<file path="config.mk">
export PLATFORM = ihp-sg13g2
export DESIGN_NAME = counter_run_ctrl
export DESIGN_NICKNAME = d
export VERILOG_FILES = /design/src/rtl/counter_run_ctrl.sv
export SDC_FILE = /design/constraint.sdc
export NUM_CORES = 1
export LEC_CHECK = 0
export BUFFER_PORTS_ARGS = -buffer_cell sg13g2_buf_2
export CAP_MARGIN = 40
export CORE_ASPECT_RATIO = 1.5
export CORE_MARGIN = 20
export CORE_UTILIZATION = 40
export CTS_CLUSTER_SIZE = 4
export DETAILED_ROUTE_END_ITERATION = 16
export PLACE_DENSITY = 0.61
export SLEW_MARGIN = 5
export SYNTH_ARGS = -nofsm -noshare
export SYNTH_HDL_FRONTEND = slang
export SYNTH_SLANG_ARGS = --single-unit
</file>
<file path="constraint.sdc">
create_clock -name clk -period 1.7 [get_ports clk]
set_input_delay 0.425 -clock clk [delete_from_list [all_inputs] [get_ports clk]]
set_output_delay 0.425 -clock clk [all_outputs]
set_load 0.01 [all_outputs]
</file>
<file path="src/rtl/counter_run_ctrl.sv">
// Round-robin scheduler/sequencer driving a shared up/down counter for two requesters.
// Handshake -> 1 LOAD cycle -> d RUN cycles -> 1 DONE cycle; ready only in IDLE, so requesters stall outside it.
module counter_run_ctrl #(
  parameter int WIDTH = 8
) (
  input  logic             clk,
  input  logic             clear,
  input  logic             req0_valid,
  output logic             req0_ready,
  input  logic [WIDTH-1:0] req0_start,
  input  logic [WIDTH-1:0] req0_end,
  input  logic             req0_up,
  input  logic             req1_valid,
  output logic             req1_ready,
  input  logic [WIDTH-1:0] req1_start,
  input  logic [WIDTH-1:0] req1_end,
  input  logic             req1_up,
  input  logic             abort,
  output logic             cnt_load,
  output logic [WIDTH-1:0] cnt_value,
  output logic             cnt_up_down,
  output logic             cnt_en,
  output logic [WIDTH-1:0] count,
  output logic             busy,
  output logic             grant_id,
  output logic             done,
  output logic             done_id,
  output logic             done_aborted
);

  localparam logic [1:0] S_IDLE = 2'd0;
  localparam logic [1:0] S_LOAD = 2'd1;
  localparam logic [1:0] S_RUN  = 2'd2;
  localparam logic [1:0] S_DONE = 2'd3;

  localparam logic [WIDTH-1:0] ONE = WIDTH'(1);

  logic [1:0]       state;
  logic [WIDTH-1:0] start_q;
  logic [WIDTH-1:0] end_q;
  logic             up_q;
  logic             aborted_q;
  logic             prefer1;
  logic             idle_ok;
  logic             pick1;
  logic             hs;
  logic [WIDTH-1:0] step_val;

  // Ready is held low while clear is asserted so every output reads 0 in reset.
  assign idle_ok    = (state == S_IDLE) & clear;
  assign pick1      = req1_valid & (~req0_valid | prefer1);
  assign req0_ready = idle_ok & req0_valid & ~pick1;
  assign req1_ready = idle_ok & pick1;
  assign hs         = req0_ready | req1_ready;
  assign step_val   = up_q ? count + ONE : count - ONE;

  always_ff @(posedge clk or negedge clear) begin
    if (!clear) begin
      state     <= S_IDLE;
      start_q   <= '0;
      end_q     <= '0;
      up_q      <= 1'b0;
      aborted_q <= 1'b0;
      prefer1   <= 1'b0;
      grant_id  <= 1'b0;
      count     <= '0;
    end else begin
      case (state)
        S_IDLE: begin
          if (hs) begin
            start_q   <= pick1 ? req1_start : req0_start;
            end_q     <= pick1 ? req1_end   : req0_end;
            up_q      <= pick1 ? req1_up    : req0_up;
            grant_id  <= pick1;
            prefer1   <= ~pick1;
            aborted_q <= 1'b0;
            state     <= S_LOAD;
          end
        end
        S_LOAD: begin
          count <= start_q;
          if (start_q == end_q) begin
            state <= S_DONE;
          end else if (abort) begin
            aborted_q <= 1'b1;
            state     <= S_DONE;
          end else begin
            state <= S_RUN;
          end
        end
        S_RUN: begin
          // Reaching end wins over a coincident abort.
          if (step_val == end_q) begin
            count <= step_val;
            state <= S_DONE;
          end else if (abort) begin
            aborted_q <= 1'b1;
            state     <= S_DONE;
          end else begin
            count <= step_val;
          end
        end
        S_DONE:  state <= S_IDLE;
        default: state <= S_IDLE;
      endcase
    end
  end

  assign cnt_load     = (state == S_LOAD);
  assign cnt_value    = (state == S_LOAD) ? start_q : '0;
  assign cnt_up_down  = ((state == S_LOAD) | (state == S_RUN)) & up_q;
  assign cnt_en       = (state == S_RUN);
  assign busy         = (state != S_IDLE);
  assign done         = (state == S_DONE);
  assign done_id      = (state == S_DONE) & grant_id;
  assign done_aborted = (state == S_DONE) & aborted_q;

endmodule

</file>
== Word level (Yosys, flattened, before mapping) ==
Cells that the tools add are included.
Storage, ports and cells
  bits in registers: 30
  input bits: 39
  output and inout port bits: 26
  logic and storage cells: 60
Operators by class
  add/subtract/negate cells: 2
  eq/ne operators: 10
  multiplexer cells: 19
  bitwise operators: 13
  reduce and logical (&&, ||, !) cells: 8
Operator list (count)
  2-to-1 mux 8 bit: 6
  == test 8 bit: 2
  case mux 8 bit (2 select lines): 1
  adder 8 x 1 -> 8 bit (second input constant): 1
  bitwise AND 1 bit: 8
  case mux 2 bit (4 select lines): 1
  subtractor 8 x 1 -> 8 bit (second input constant): 1
  2-to-1 mux 1 bit: 7
  2-to-1 mux 2 bit: 3
  inequality test 2 bit (second input constant): 3
  inequality test 3 x 2 -> 1 bit (second input constant): 2
  AND reduction 2 bit: 3
  == test 2 bit (second input constant): 2
  AND reduction 4 bit: 1
  nonzero test 2 bit: 2
  OR 1 bit: 3
  case mux 1 bit (3 select lines): 1
  nonzero test 3 bit: 1
  == test 2 x 1 -> 1 bit (second input constant): 1
  logical NOT 2 bit: 1
  NOT 1 bit: 2

== Longest topological paths before layout ==
Gate-level depths: netlist (run 1).
  depth after elaboration: 8
  depth in mapped cells: 10
  mapped depth without buffers: 7

== Least setup slack after synthesis (run 1) ==
No wires, ideal clock.
  path type: register to register
  start: register count[0]
  end: register count[6]
  setup time: 0.135 ns
  arrival: 1.400 ns
  data required time: 1.565 ns
  path slack: 0.166 ns
  stages on the path, launching flop included: 9
  path buffers: 1
  clock period less this slack: 1.534 ns
  path through: dfrbpq_1 > nor4_2 > mux2_2 > xnor2_1 > nor3_2 > and4_1 > buf_4 > mux2_1 > nor4_2
Between the ends
  cells in the longest elaborated chain, start to end: 5
  elaborated cells on any way between the ends: 9
  classes of those cells: add/sub (2); eq/ne (2); mux (4); reduce/logical (1)
Ends and longest elaborated chain
  start, declared: line 23  | output logic [WIDTH-1:0] count,
  start signal, assigned: line 81  | count <= start_q;
  start signal, assigned: line 94  | count <= step_val;
  start signal, assigned: line 100  | count <= step_val;
  subtractor 8 x 1 -> 8 bit / adder 8 x 1 -> 8 bit (equally long branches): line 55  | assign step_val = up_q ? count + ONE : count - ONE;
  2-to-1 mux 8 bit *: line 55
  == test 8 bit / 2-to-1 mux 8 bit (equally long branches): line 93, 96
  2-to-1 mux 8 bit / inequality test 3 x 2 -> 1 bit (equally long branches)
  case mux 8 bit (2 select lines) / AND reduction 2 bit (equally long branches)
Every way passes the cells marked *; elsewhere a longest branch is shown, timed or not. The select of a mux whose other input is x is not followed.
A chain may end at the register's enable or synchronous reset.

== Final worst setup path (run 1) ==
  start: register count[1]
  end: register count[3]
Same word-level chain as after synthesis.

==> run summary, run 1 <==
The flow ran to the end, and the final reports show no timing, DRC or antenna violations. The logs give 1.74 ns for the worst path arrival time and 610.9 MHz for the achievable clock frequency. The required time of the critical path was 1.80 ns. The tree is rooted in a sg13g2_buf_4. In the layout the commonest cells are sg13g2_buf_2, sg13g2_buf_1, sg13g2_a21oi_1. The initial antenna violation count is 0.

The share of cells above drive strength 1 was 0.2248; the remaining global-route overflow was 0. The run gives 0.004924 mm² as the cell area after layout. The net count of the finished layout is 426. The area added between synthesis and finish came out at 19.51%. Portion of the clock cycle consumed by the worst path in the final layout: 0.9629. When the netlist entered floorplanning its net count stood at 332.

The tightest min-delay check is of the flip-flop to flip-flop type. The effective utilization at floorplan was 0.4126; the count of pins on the block boundary was 65. For the number of antenna repair diodes, the log shows 0. Startpoint type of the worst setup path: a flip-flop. Clock-pin slew was measured on the worst setup and hold paths at 0.04 ns. The inserted tap cell count was 0.

For the pin with the worst max-slew slack, the measured transition is 0.3085 ns. The number of max-fanout violations in the final report is 0, and the power per standard cell area is 749.9 mW/mm². Across the whole layout, storage elements account for 0.001471 mm². The final estimated routing congestion in global placement came out at 0.5391.

In this run, the number of DRC markers left after iteration 0 of detailed routing was 199. For the count of yosys warnings during synthesis, the log shows 1. The tools report the global-route wire length before repair as 14.77 mm. The synthesized area per cell works out to 14.06 µm². Entering global routing, the biggest net connects 9 pins. The number of buffers created by CTS was 9.

Number of placed cells counting well taps: 374. After filler insertion, the fill cell instance count of the layout stands at 625. The logs give 2,260 for the number of global-route vias before repair and 0.007795 V for the maximum vdd drop. For the final routed database, the setup TNS stands at 0 ns.

The total setup violations reported at the end of the flow is 0, and the total power consumption of the routed design is 3.693 mW. The tools report the worst setup path startpoint as count[1]$_DFFE_PN0P_. The post-synthesis cell area was 0.004121 mm².

The number of standard cells in the final layout excluding fillers came out at 387. After detailed routing, the average wire length per cell comes to 24.46 µm. For the gate count after technology mapping, the log shows 293. The part of the Yosys area used for sequential elements was 0.3567; the overall track demand over capacity in global routing was 0.06672. The logs give 0 for the count of final max-slew check failures and 0.8770 for the relative slew slack.

For the total count of hold-check failures in the final report, the log shows 0. The clock net in this run drives a total of 30 sinks. After detailed routing, the number of remaining DRC violations is 0. Summed over all nets, the half-perimeter wirelength after detailed placement is 7.822 mm. Summed over all layers, the routed wires come to 9.466 mm. STA classifies the critical path endpoint as a flip-flop. The maximum net fanout on the critical path works out to 8. The number of port buffers is 64. The floorplan step set the die height to 164.3 µm. Startpoint of the worst hold path: prefer1$_DFFE_PN0P_.

The static leakage power is 335.8 nW, and the area inside the core boundary is 0.009986 mm². The mean number of vias per cell works out to 5.889. The count of nets left with antenna violations once routing finished came out at 0. Counting I/O delays and the setup requirement, the final critical path takes 1.637 ns. The flip-flop and latch count after synthesis was 30; the CTS H-tree depth was 3.

Leaving out fill and tap cells, the most frequent cell in the layout is sg13g2_buf_2. The die covers 0.02019 mm². For the area of combinational cells with multiple inputs, the log shows 0.002355 mm². The reg-to-reg critical path startpoint was count[1]$_DFFE_PN0P_. The instance area at placement is 0.004757 mm². The floorplan has 32 rows. TritonCTS built the clock tree.

The die boundary width was 122.9 µm. Type of the setup path with the least slack: flip-flop to flip-flop. The clock arrives with 0.006431 ns of skew.

The first TritonRoute pass finished after 4 iterations. The logs give 2,279 for the total via count in the routed design and 0 for the max-capacitance violation count. The longest clock path from root to sink contains 2 buffers.

The count of unique library cells instantiated by Yosys was 32. The worst-skew pair later-pin latency was 0.22 ns.
-- sequential cells by signal (all words and copies together), names as in the netlist --
register   count
aborted_q      1
count          8
end_q          8
grant_id       1
prefer1        1
start_q        8
state          2
up_q           1
-- power by group --
part	internal, mW	switching, mW
Clock	0.196	0.169
Sequential	1.40	0.252
Combinational	0.768	0.910
-- metal layers --
metal / track usage / routed length [µm] / up-vias / share of wire
Metal1: - / - / 1225 / -
Metal2: 0.2000 / 5611 / 992 / 0.59
Metal3: 0.08453 / 3501 / 62 / 0.37
Metal4: 0 / 353 / 0 / 0.037
Metal5: 0 / 0 / - / 0
-- cells by family after synthesis --
logic type,count (synthesis),synth area share
multiplexers,8,0.03611
AO/OA/AOI/OAI,69,0.1629
flip-flops,30,0.3567
AND/OR/NAND/NOR,130,0.2946
XOR/XNOR,22,0.07750
buffers and inverters,34,0.07222
-- per-stage QoR --
stage               utilization  setup slack (ns)  hold WS (ns)
floorplan                     -            0.1658        0.2717
global placement         0.4764            0.1137        0.2831
detailed placement       0.4764           0.05954        0.2915
CTS                      0.4906           0.04727        0.3034
global route             0.4931         -0.004407        0.3189
finish                   0.4931           0.06305        0.3015
-- cell usage after synthesis, drive strengths merged --
library cell  instances  area share
nor4                  7       0.026
nor3                 15       0.035
a21o                  4       0.012
nor2b                 3      0.0066
nand3                 9       0.020
o21ai                27       0.059
and2                 30       0.066
nand4                 4       0.011
xor2                 10       0.035
nand3b                1      0.0031
nor2                 15       0.026
a21oi                31       0.068
inv                  14       0.018
mux2                  8       0.036
buf                  20       0.054
nand2b                4      0.0088
xnor2                12       0.042
nand2                29       0.052
and4                  6       0.021
or2                   4      0.0097
and3                  3      0.0092
a22oi                 2      0.0053
dfrbpq               30        0.36
a221oi                5       0.018
-- repair_timing --
item	CTS	global route
gates resized for setup	0	2
setup endpoints to repair	0	9
hold buffers	0	0
setup buffers	0	2
-- area by class of cell --
cell class | instances | share of cell area
sequential | 30 | 0.2988
inverter | 14 | 0.01548
clock inverter | 2 | 0.002211
clock buffer | 9 | 0.02653
multi-input combinational | 229 | 0.4783
timing repair buffer | 103 | 0.1787
-- path summary, 6_finish.rpt --
| kind | end | slack [ns] | cells past startpoint |
|---|---|---|---|
| worst max-delay path | count[3]$_DFFE_PN0P_ | 0.06 | 8 |
| worst min-delay path | prefer1$_DFFE_PN0P_ | 0.30 | 1 |
| worst max register to register | count[3]$_DFFE_PN0P_ | 0.06 | 8 |
| worst min register to register | prefer1$_DFFE_PN0P_ | 0.30 | 1 |
| max in group asynchronous | end_q[5]$_DFFE_PN0P_ | 0.72 | 3 |
| min in group asynchronous | aborted_q$_DFFE_PN0P_ | 0.44 | 1 |
-- critical path: stages (launching register included) --
cell	delay, ns
sg13g2_dfrbpq_1	0.26
sg13g2_and4_2	0.26
sg13g2_mux2_2	0.16
sg13g2_xnor2_1	0.09
sg13g2_nor3_2	0.12
sg13g2_and4_1	0.27
sg13g2_buf_1	0.15
sg13g2_and4_1	0.18
sg13g2_nor3_1	0.04
Power figures use the tool's default switching activity.
==> inputs of run 2 (changes only) <==
--- a/config.mk
+++ b/config.mk
@@ -5,6 +5,7 @@
 export SDC_FILE = /design/constraint.sdc
 export NUM_CORES = 1
 export LEC_CHECK = 0
+export ABC_AREA = 1
 export BUFFER_PORTS_ARGS = -buffer_cell sg13g2_buf_2
 export CAP_MARGIN = 40
 export CORE_ASPECT_RATIO = 1.5
==> run summary, run 2 <==
The flow ran to the end, and the final reports show no timing, DRC or antenna violations. Walking the worst path, the cells encountered are nand2_2 > a21oi_2 > nand2_2 > nand3_1 > buf_4 > nand3_1 > nand2_2 > nand2_2 > a21oi_2 > nand2_2 > nor2_2 > nand2_2 > nand2_2 > buf_1 > buf_1 > nand3_1 > nand2_1. The overall track demand over capacity in global routing was 0.05945 (-0.007270); the area inside the core boundary was 0.008981 mm² (-10%).

For the final setup skew, the log shows 0.004640 ns (-0.001791 ns). The total setup violations reported at the end of the flow was 0 (unchanged). The critical path in this run is classified as flip-flop to flip-flop. Number of buffers created by CTS: 9 (unchanged). Element type at the critical path end: a flip-flop.

The clock share of power came out at 0.089 (-0.010). The logs give 1 (unchanged) for the count of yosys warnings during synthesis and 2 (unchanged) for the maximum count of clock buffers along a single path. The cell at the slowest stage of the critical path is sg13g2_dfrbpq_2.

The number of hold buffers added after cts is 0 (unchanged), and the inserted tap cell count is 0 (unchanged). The Metal2 wire length is 4.772 mm (-15%), and the area added between synthesis and finish is 24.11%. The die area was 0.01906 mm² (-5.6%).

The most common cell type on the critical path was sg13g2_nand2_2. The run gives 0 (unchanged) as the max-capacitance violation count. The total number of clock tree sinks is 30 (unchanged).

STA classifies the critical path startpoint as a flip-flop. The area share of the largest cell type after synthesis came out at 0.3866 (+0.02996). The synthesized area per cell was 12.80 µm² (-9.0%). The number of nets in the layout was 435 (+2.1%); the remaining global-route overflow was 0 (unchanged). CTS H-tree depth: 3 (unchanged).

The tools report the internal power as 2.523 mW (+6.9%). The gate count after technology mapping was 297 (+1.4%); the detailed-router iteration count before antenna repair was 4 (unchanged). The tools report the amount of wire on Metal3 after detailed routing as 3.241 mm (-7.4%). The most used flip-flop cell after synthesis is sg13g2_dfrbpq_1.

The highest layer used for signal routing was Metal4. The clock edge transition at the registers on the reported setup and hold paths is 0.04 ns (about the same). The total negative slack came out at 0 ns (unchanged).

The maximum number of pins on one net before global-route repair is 9 (unchanged), and the initial antenna violation count is 0 (unchanged). The net count of the mapped netlist was 336 (+1.2%). Die boundary width: 119.6 µm (-2.7%).

The biggest area contributor in the post-synthesis netlist is sg13g2_dfrbpq_1. The overall die height came out at 159.4 µm (-3.0%). The maximum net fanout on the critical path is 7 (-1). The proportion of power drawn by combinational gates came out at 0.502 (+0.048). The final estimated routing congestion in global placement was 0.5413 (+0.41%). The logs give 0.003801 mm² (-7.7%) for the post-synthesis cell area and 0.22 ns (about the same) for the worst-skew pair later-pin latency. For the count of final max-slew check failures, the log shows 0 (unchanged). In this run the most critical hold path is launched from aborted_q$_DFFE_PN0P_. The run gives 0.3866 (+0.02996) as the part of the Yosys area used for sequential elements. The share of total power in sequential cells is 0.409 (-0.038), and the number of port buffers is 64 (unchanged).

The reg-to-reg critical path startpoint is up_q$_DFFE_PN0P_. The overall routed net length is 8.107 mm (-14%), and the count of pins on the block boundary is 65 (unchanged). In the layout the commonest cells are sg13g2_buf_2, sg13g2_nor2_1, sg13g2_nand2_1. The run gives 283.5 nW (-16%) as the static leakage power. The tools report the amount of wire on Metal4 after detailed routing as 93 µm (-74%). The clock period minus final worst setup slack was 1.625 ns (-0.01215 ns). The leading cell type in the layout, fill and taps excluded was sg13g2_buf_2.

By area the synthesized netlist is led by sg13g2_dfrbpq_1, sg13g2_nor2_1, sg13g2_nand2_1, sg13g2_a21oi_1, sg13g2_o21ai_1. The critical path starts at up_q$_DFFE_PN0P_. The achievable clock frequency is 615.5 MHz (+0.75%).

The effective utilization at floorplan is 0.4232 (+0.01062). The run gives 0.5253 (+0.03216) as the fraction of the core area covered by cells at the end of the flow. The tools report the detailed-placement wirelength estimate as 6.608 mm (-16%).

TritonCTS built the clock tree. The remaining routing DRC violations was 0 (unchanged); the number of antenna repair diodes was 0 (unchanged). The global-route wire length before repair came out at 12.31 mm (-17%).

The tools report the maximum vdd drop as 0.006502 V (-17%). In the final layout, the registers with the most flip-flops are count x8, end_q x8, start_q x8. Type of the tightest min-delay check: flip-flop to flip-flop.

The run gives 1.80 ns (about the same) as the required time of the critical path. The mean number of vias per cell was 5.232 (-11%); the delay of the slowest cell on the worst path was 0.26 ns (about the same). For the number of global-route vias before repair, the log shows 1,946 (-14%). The total via count in the routed design is 2,072 (-9.1%). The run gives 0 (unchanged) as the count of nets left with antenna violations after detail routing. Cell chosen for the clock root: sg13g2_buf_4. Flip-flop and latch count after synthesis: 30 (unchanged).

Setup repair after global routing could not meet its margin everywhere. Switching power: 1.540 mW (+16%). The tools report the number of max-fanout violations in the final report as 0 (unchanged). The share of cells above drive strength 1 is 0.2702 (+0.04540). The switching power share of the total was 0.3790 (+0.01853). For the count of unique library cells instantiated by Yosys, the log shows 24 (-25%).

The worst-margin pin slew was 0.2804 ns (-0.02813 ns). The violation count after the first detailed-route iteration was 67 (-66%). The logs give 0 (unchanged) for the total count of hold-check failures in the final report and 30 (-6.3%) for the floorplan row count.

The routed length per instance is 20.47 µm (-16%), and the relative slew slack is 0.8882 (+0.01122). The portion of the clock cycle consumed by the worst path in the final layout works out to 0.9558 (-0.007148). The minimum hold slack was 0.2917 ns (-0.009806 ns).

The power per standard cell area came out at 861.4 mW/mm² (+15%). Most frequently used cell type in the post-synthesis netlist: sg13g2_nor2_1. The run gives 1.73 ns (about the same) as the worst path arrival time. The commonest cells after synthesis are sg13g2_nor2_1, sg13g2_nand2_1, sg13g2_inv_1.
==> run 2: cell type report <==
class / instances / area (µm²)
Clock buffer: 9 / 130.6
Fill cell: 579 / 4264
Sequential cell: 30 / 1475
Clock inverter: 2 / 10.89
Timing Repair Buffer: 98 / 858.2
Multi-Input combinational cell: 221 / 2030
Inverter: 36 / 212.3
==> run 2: worst paths after layout <==
kind                                               end  slack [ns]  cells after the start
worst max register to register    count[6]$_DFFE_PN0P_        0.08                     17
worst max-delay path              count[6]$_DFFE_PN0P_        0.08                     17
min in group asynchronous         state[1]$_DFFE_PN0P_        0.42                      1
max in group asynchronous       start_q[1]$_DFFE_PN0P_        0.80                      3
worst min register to register   aborted_q$_DFFE_PN0P_        0.29                      2
worst min-delay path             aborted_q$_DFFE_PN0P_        0.29                      2
==> run 2: cell families (layout without fill, tap and decap cells) <==
logic type      count (synthesis)  count (layout)  synth area share
simple gates                  148             148            0.3227
xor+xnor                       20              20           0.07637
buf+inv                        46             145           0.08640
compound gates                 53              53            0.1279
flops                          30              30            0.3866
==> run 2: routing by layer <==
layer	up-vias	GRT usage
Metal1	1172	-
Metal4	0	0
Metal3	14	0.08471
Metal5	-	0
Metal2	886	0.1619
==> run 2: repair_timing <==
action                     in CTS  in global routing
resized for setup               1                 12
setup endpoints to repair       8                  9
cloned                          0                  0
pin swaps                       0                 18
setup buffers                   0                 12
==> run 2: power by group through the flow <==
stage / clock network (mW) / logic (mW) / registers [mW]
2_1_floorplan: 0 / 1.42 / 1.62
3_3_place_gp: 0 / 1.89 / 1.66
3_5_place_dp: 0 / 1.91 / 1.67
4_1_cts: 0.373 / 1.92 / 1.66
5_1_grt: 0.400 / 2.29 / 1.70
6_report: 0.361 / 2.04 / 1.66
==> run 2: worst max-delay path: cells and delay by family (launching register included) <==
family	cells	cell delay [ns]
simple gates	12	0.82
compound gates	2	0.16
buf+inv	3	0.26
flops	1	0.26
==> run 2: metrics by stage <==
step                      power [mW]  worst slack, ns  area (µm²)  instances
after CTS                      3.954          0.03849        4587        384
after floorplan                3.036           0.2649        3801        297
final                          4.064          0.07520        4717        396
after global routing           4.392         -0.07191        4717        396
after detailed placement       3.577         -0.03166        4443        373
after global placement         3.551          0.01860        4443        373
==> inputs of run 3 (changes only) <==
==> constraint.sdc (replaced) <==
create_clock -name clk -period 1.8 [get_ports clk]
set_input_delay 0.45 -clock clk [delete_from_list [all_inputs] [get_ports clk]]
set_output_delay 0.45 -clock clk [all_outputs]
set_load 0.01 [all_outputs]
==> run summary, run 3 (synthesis gave the netlist of run 2 again) <==
For the effective utilization at floorplan, the log shows 0.4232 (unchanged). The worst path arrival time came out at 1.73 ns (about the same). The delay of the slowest cell on the worst path came out at 0.26 ns (about the same). Routed length per instance: 20.73 µm (+1.3%). Among all stages on the critical path, the largest delay is contributed by sg13g2_dfrbpq_2. For the number of global-route vias before repair, the log shows 2,031 (+4.4%).

The logs give 613.8 MHz (-0.28%) for the achievable clock frequency and 65 (unchanged) for the count of pins on the block boundary. The area inside the core boundary was 0.008981 mm² (unchanged). Setup repair after global routing left no endpoint under its margin. The die area is 0.01906 mm² (unchanged). Number of nets in the layout: 426 (-2.1%). The run finished with clean final reports. The power per standard cell area came out at 809.1 mW/mm² (-6.1%). The setup slack at placement was 0.02821 ns (+0.05987 ns). For the static leakage power, the log shows 288.2 nW (+1.6%). The setup path with the least slack is of type flip-flop to flip-flop. The tools report the maximum number of pins on one net before global-route repair as 9 (unchanged). The worst hold path terminates at aborted_q$_DFFE_PN0P_. The logs give 0 ns (unchanged) for the total negative slack and 0.22 ns (about the same) for the worst-skew pair later-pin latency.

For the fill cell total of the finished layout, the log shows 582 (+0.52%). The proportion of power drawn by combinational gates is 0.487 (-0.015), and the clock share of power is 0.094 (+0.005). Final estimated routing congestion in global placement: 0.5398 (-0.28%). The number of cells on the worst hold path was 2 (unchanged); the max-capacitance violation count was 0 (unchanged).

The run gives 8.023 mm (-1.0%) as the overall routed net length. TritonCTS built the clock tree. The run gives 0 (unchanged) as the total setup violations reported at the end of the flow.

For the required time of the critical path, the log shows 1.91 ns (+0.11 ns). The run gives 2,043 (-1.4%) as the total via count in the routed design. The initial antenna violation count came out at 0 (unchanged). The leading cell type in the layout, fill and taps excluded is sg13g2_buf_2. Die boundary width: 119.6 µm (unchanged). The largest registers in the layout are count x8, end_q x8, start_q x8. Setup slack of the worst register-to-register path: 0.17 ns (+0.10 ns). For the CTS H-tree depth, the log shows 3 (unchanged). The remaining global-route overflow came out at 0 (unchanged). The number of max-fanout violations in the final report was 0 (unchanged). The logs give 30 (unchanged) for the floorplan row count and 0.002007 mm² (-1.2%) for the area of combinational cells with multiple inputs. The number of antenna repair diodes was 0 (unchanged); the share of total power in sequential cells was 0.419 (+0.010). The destination of the worst register-to-register timing path is count[3]$_DFFE_PN0P_. The tools report the detailed-router iteration count before antenna repair as 4 (unchanged). The violation count after the first detailed-route iteration was 64 (-4.5%); the register cell area after layout was 0.001473 mm² (-0.12%). The path class of the tightest hold or removal check is flip-flop to flip-flop. The share of cells above drive strength 1 is 0.2558 (-0.01439). The count of nets left with antenna violations after detail routing was 0 (unchanged). In the layout the commonest cells are sg13g2_buf_2, sg13g2_nor2_1, sg13g2_nand2_1. The total number of clock tree sinks is 30 (unchanged).

The run gives 0.9107 (+0.02247) as the relative slew slack. The logs give 1.408 mW (-8.5%) for the switching power and 2 (unchanged) for the maximum count of clock buffers along a single path. For the internal power, the log shows 2.329 mW (-7.7%). The run gives 0 (unchanged) as the total count of hold-check failures in the final report. The logs give 0 (unchanged) for the count of final max-slew check failures and 0 (unchanged) for the number of hold buffers added after cts.

The logs give 12.72 mm (+3.3%) for the global-route wire length before repair and 0.01039 V (+60%) for the maximum vdd drop. The switching power share of the total was 0.3768 (-0.002115). The number of port buffers came out at 64 (unchanged). For the number of buffers created by CTS, the log shows 9 (unchanged).

The clock edge transition at the registers on the reported setup and hold paths is 0.04 ns (about the same). Walking the worst path, the cells encountered are nand2_1 > a21oi_2 > nand2_2 > nand3_1 > nand3_1 > nand2_2 > nand2_1 > a21oi_1 > nand2_1 > nor2_2 > nand2_2 > nand2_2 > nand2_2 > nand2_1 > nand2_1. Portion of the clock cycle consumed by the worst path in the final layout: 0.9052 (-0.05058). The worst setup path is launched from a flip-flop. The startpoint identified for the worst register-to-register timing path is up_q$_DFFE_PN0P_. The cell sitting at the root of the clock tree is a sg13g2_buf_4. The overall die height is 159.4 µm (unchanged), and the number of cells on the worst reg-to-reg path is 15 (-2).

The detailed-placement wirelength estimate was 6.561 mm (-0.71%); the clock period minus final worst setup slack was 1.629 ns (+0.004528 ns). The remaining routing DRC violations is 0 (unchanged), and the mean number of vias per cell is 5.279 (+0.89%). The maximum net fanout on the critical path was 8 (+1). The final setup skew was 0.004240 ns (-0.0003997 ns).

The inserted tap cell count was 0 (unchanged); the overall track demand over capacity in global routing was 0.06101 (+0.001555). The startpoint of the worst hold path is aborted_q$_DFFE_PN0P_. Worst-margin pin slew: 0.2240 ns (-0.05635 ns). In this run the worst setup path begins at up_q$_DFFE_PN0P_. The tools report the element type at the critical path end as a flip-flop.

The area growth from synthesis to layout is 21.53%. The final critical-path setup slack is 0.1707 ns (+0.09547 ns).
-- run 3: layer usage --
metal	track usage	wire length, µm	vias to the layer above
Metal1	-	-	1150
Metal2	0.1631	4597	863
Metal3	0.08926	3224	30
Metal4	0	200	0
Metal5	0	0	-
-- run 3: how the worst max path moves through the flow --
stage	endpoint	slack, ns	depth (start not counted)
2_1_floorplan	start_q[5]$_DFFE_PN0P_	0.35	8
3_3_place_gp	count[0]$_DFFE_PN0P_	0.08	13
3_5_place_dp	count[6]$_DFFE_PN0P_	0.03	13
4_1_cts	count[3]$_DFFE_PN0P_	0.02	13
5_1_grt	count[3]$_DFFE_PN0P_	0.009	15
6_report	count[3]$_DFFE_PN0P_	0.17	15
-- run 3: critical path, delay by kind of cell, from the launching register on --
family | cells | cell delay [ns]
AOI/OAI and AO/OA | 2 | 0.19
DFF | 1 | 0.26
and+or+nand+nor | 13 | 1.07
-- run 3: power by group through the flow --
stage | registers [mW] | logic, mW | clock network, mW
finish | 1.57 | 1.82 | 0.351
global route | 1.61 | 2.06 | 0.396
CTS | 1.57 | 1.82 | 0.364
detailed placement | 1.58 | 1.80 | 0
global placement | 1.57 | 1.79 | 0
floorplan | 1.53 | 1.34 | 0
-- run 3: final cells by class --
| type | instances | area share |
|---|---|---|
| Clock inverter | 2 | 0.002357 |
| Clock buffer | 9 | 0.02828 |
| Sequential cell | 30 | 0.3189 |
| Inverter | 36 | 0.04556 |
| Multi-Input combinational cell | 221 | 0.4344 |
| Timing Repair Buffer | 89 | 0.1705 |
-- run 3: through the flow --
stage / cell area, µm² / hold WS, ns / std cells / power, mW / util
final: 4619 / 0.2892 / 387 / 3.738 / 0.5143
after global routing: 4619 / 0.3251 / 387 / 4.067 / 0.5143
after CTS: 4590 / 0.2904 / 384 / 3.748 / 0.5111
after detailed placement: 4449 / 0.2790 / 373 / 3.381 / 0.4954
after global placement: 4449 / 0.2776 / 373 / 3.364 / 0.4954
after floorplan: 3801 / 0.2651 / 297 / 2.867 / -
-- run 3: what timing repair did --
item	CTS	global route
resized for setup	0	3
endpoints found under the setup margin	0	9
setup buffers	0	3
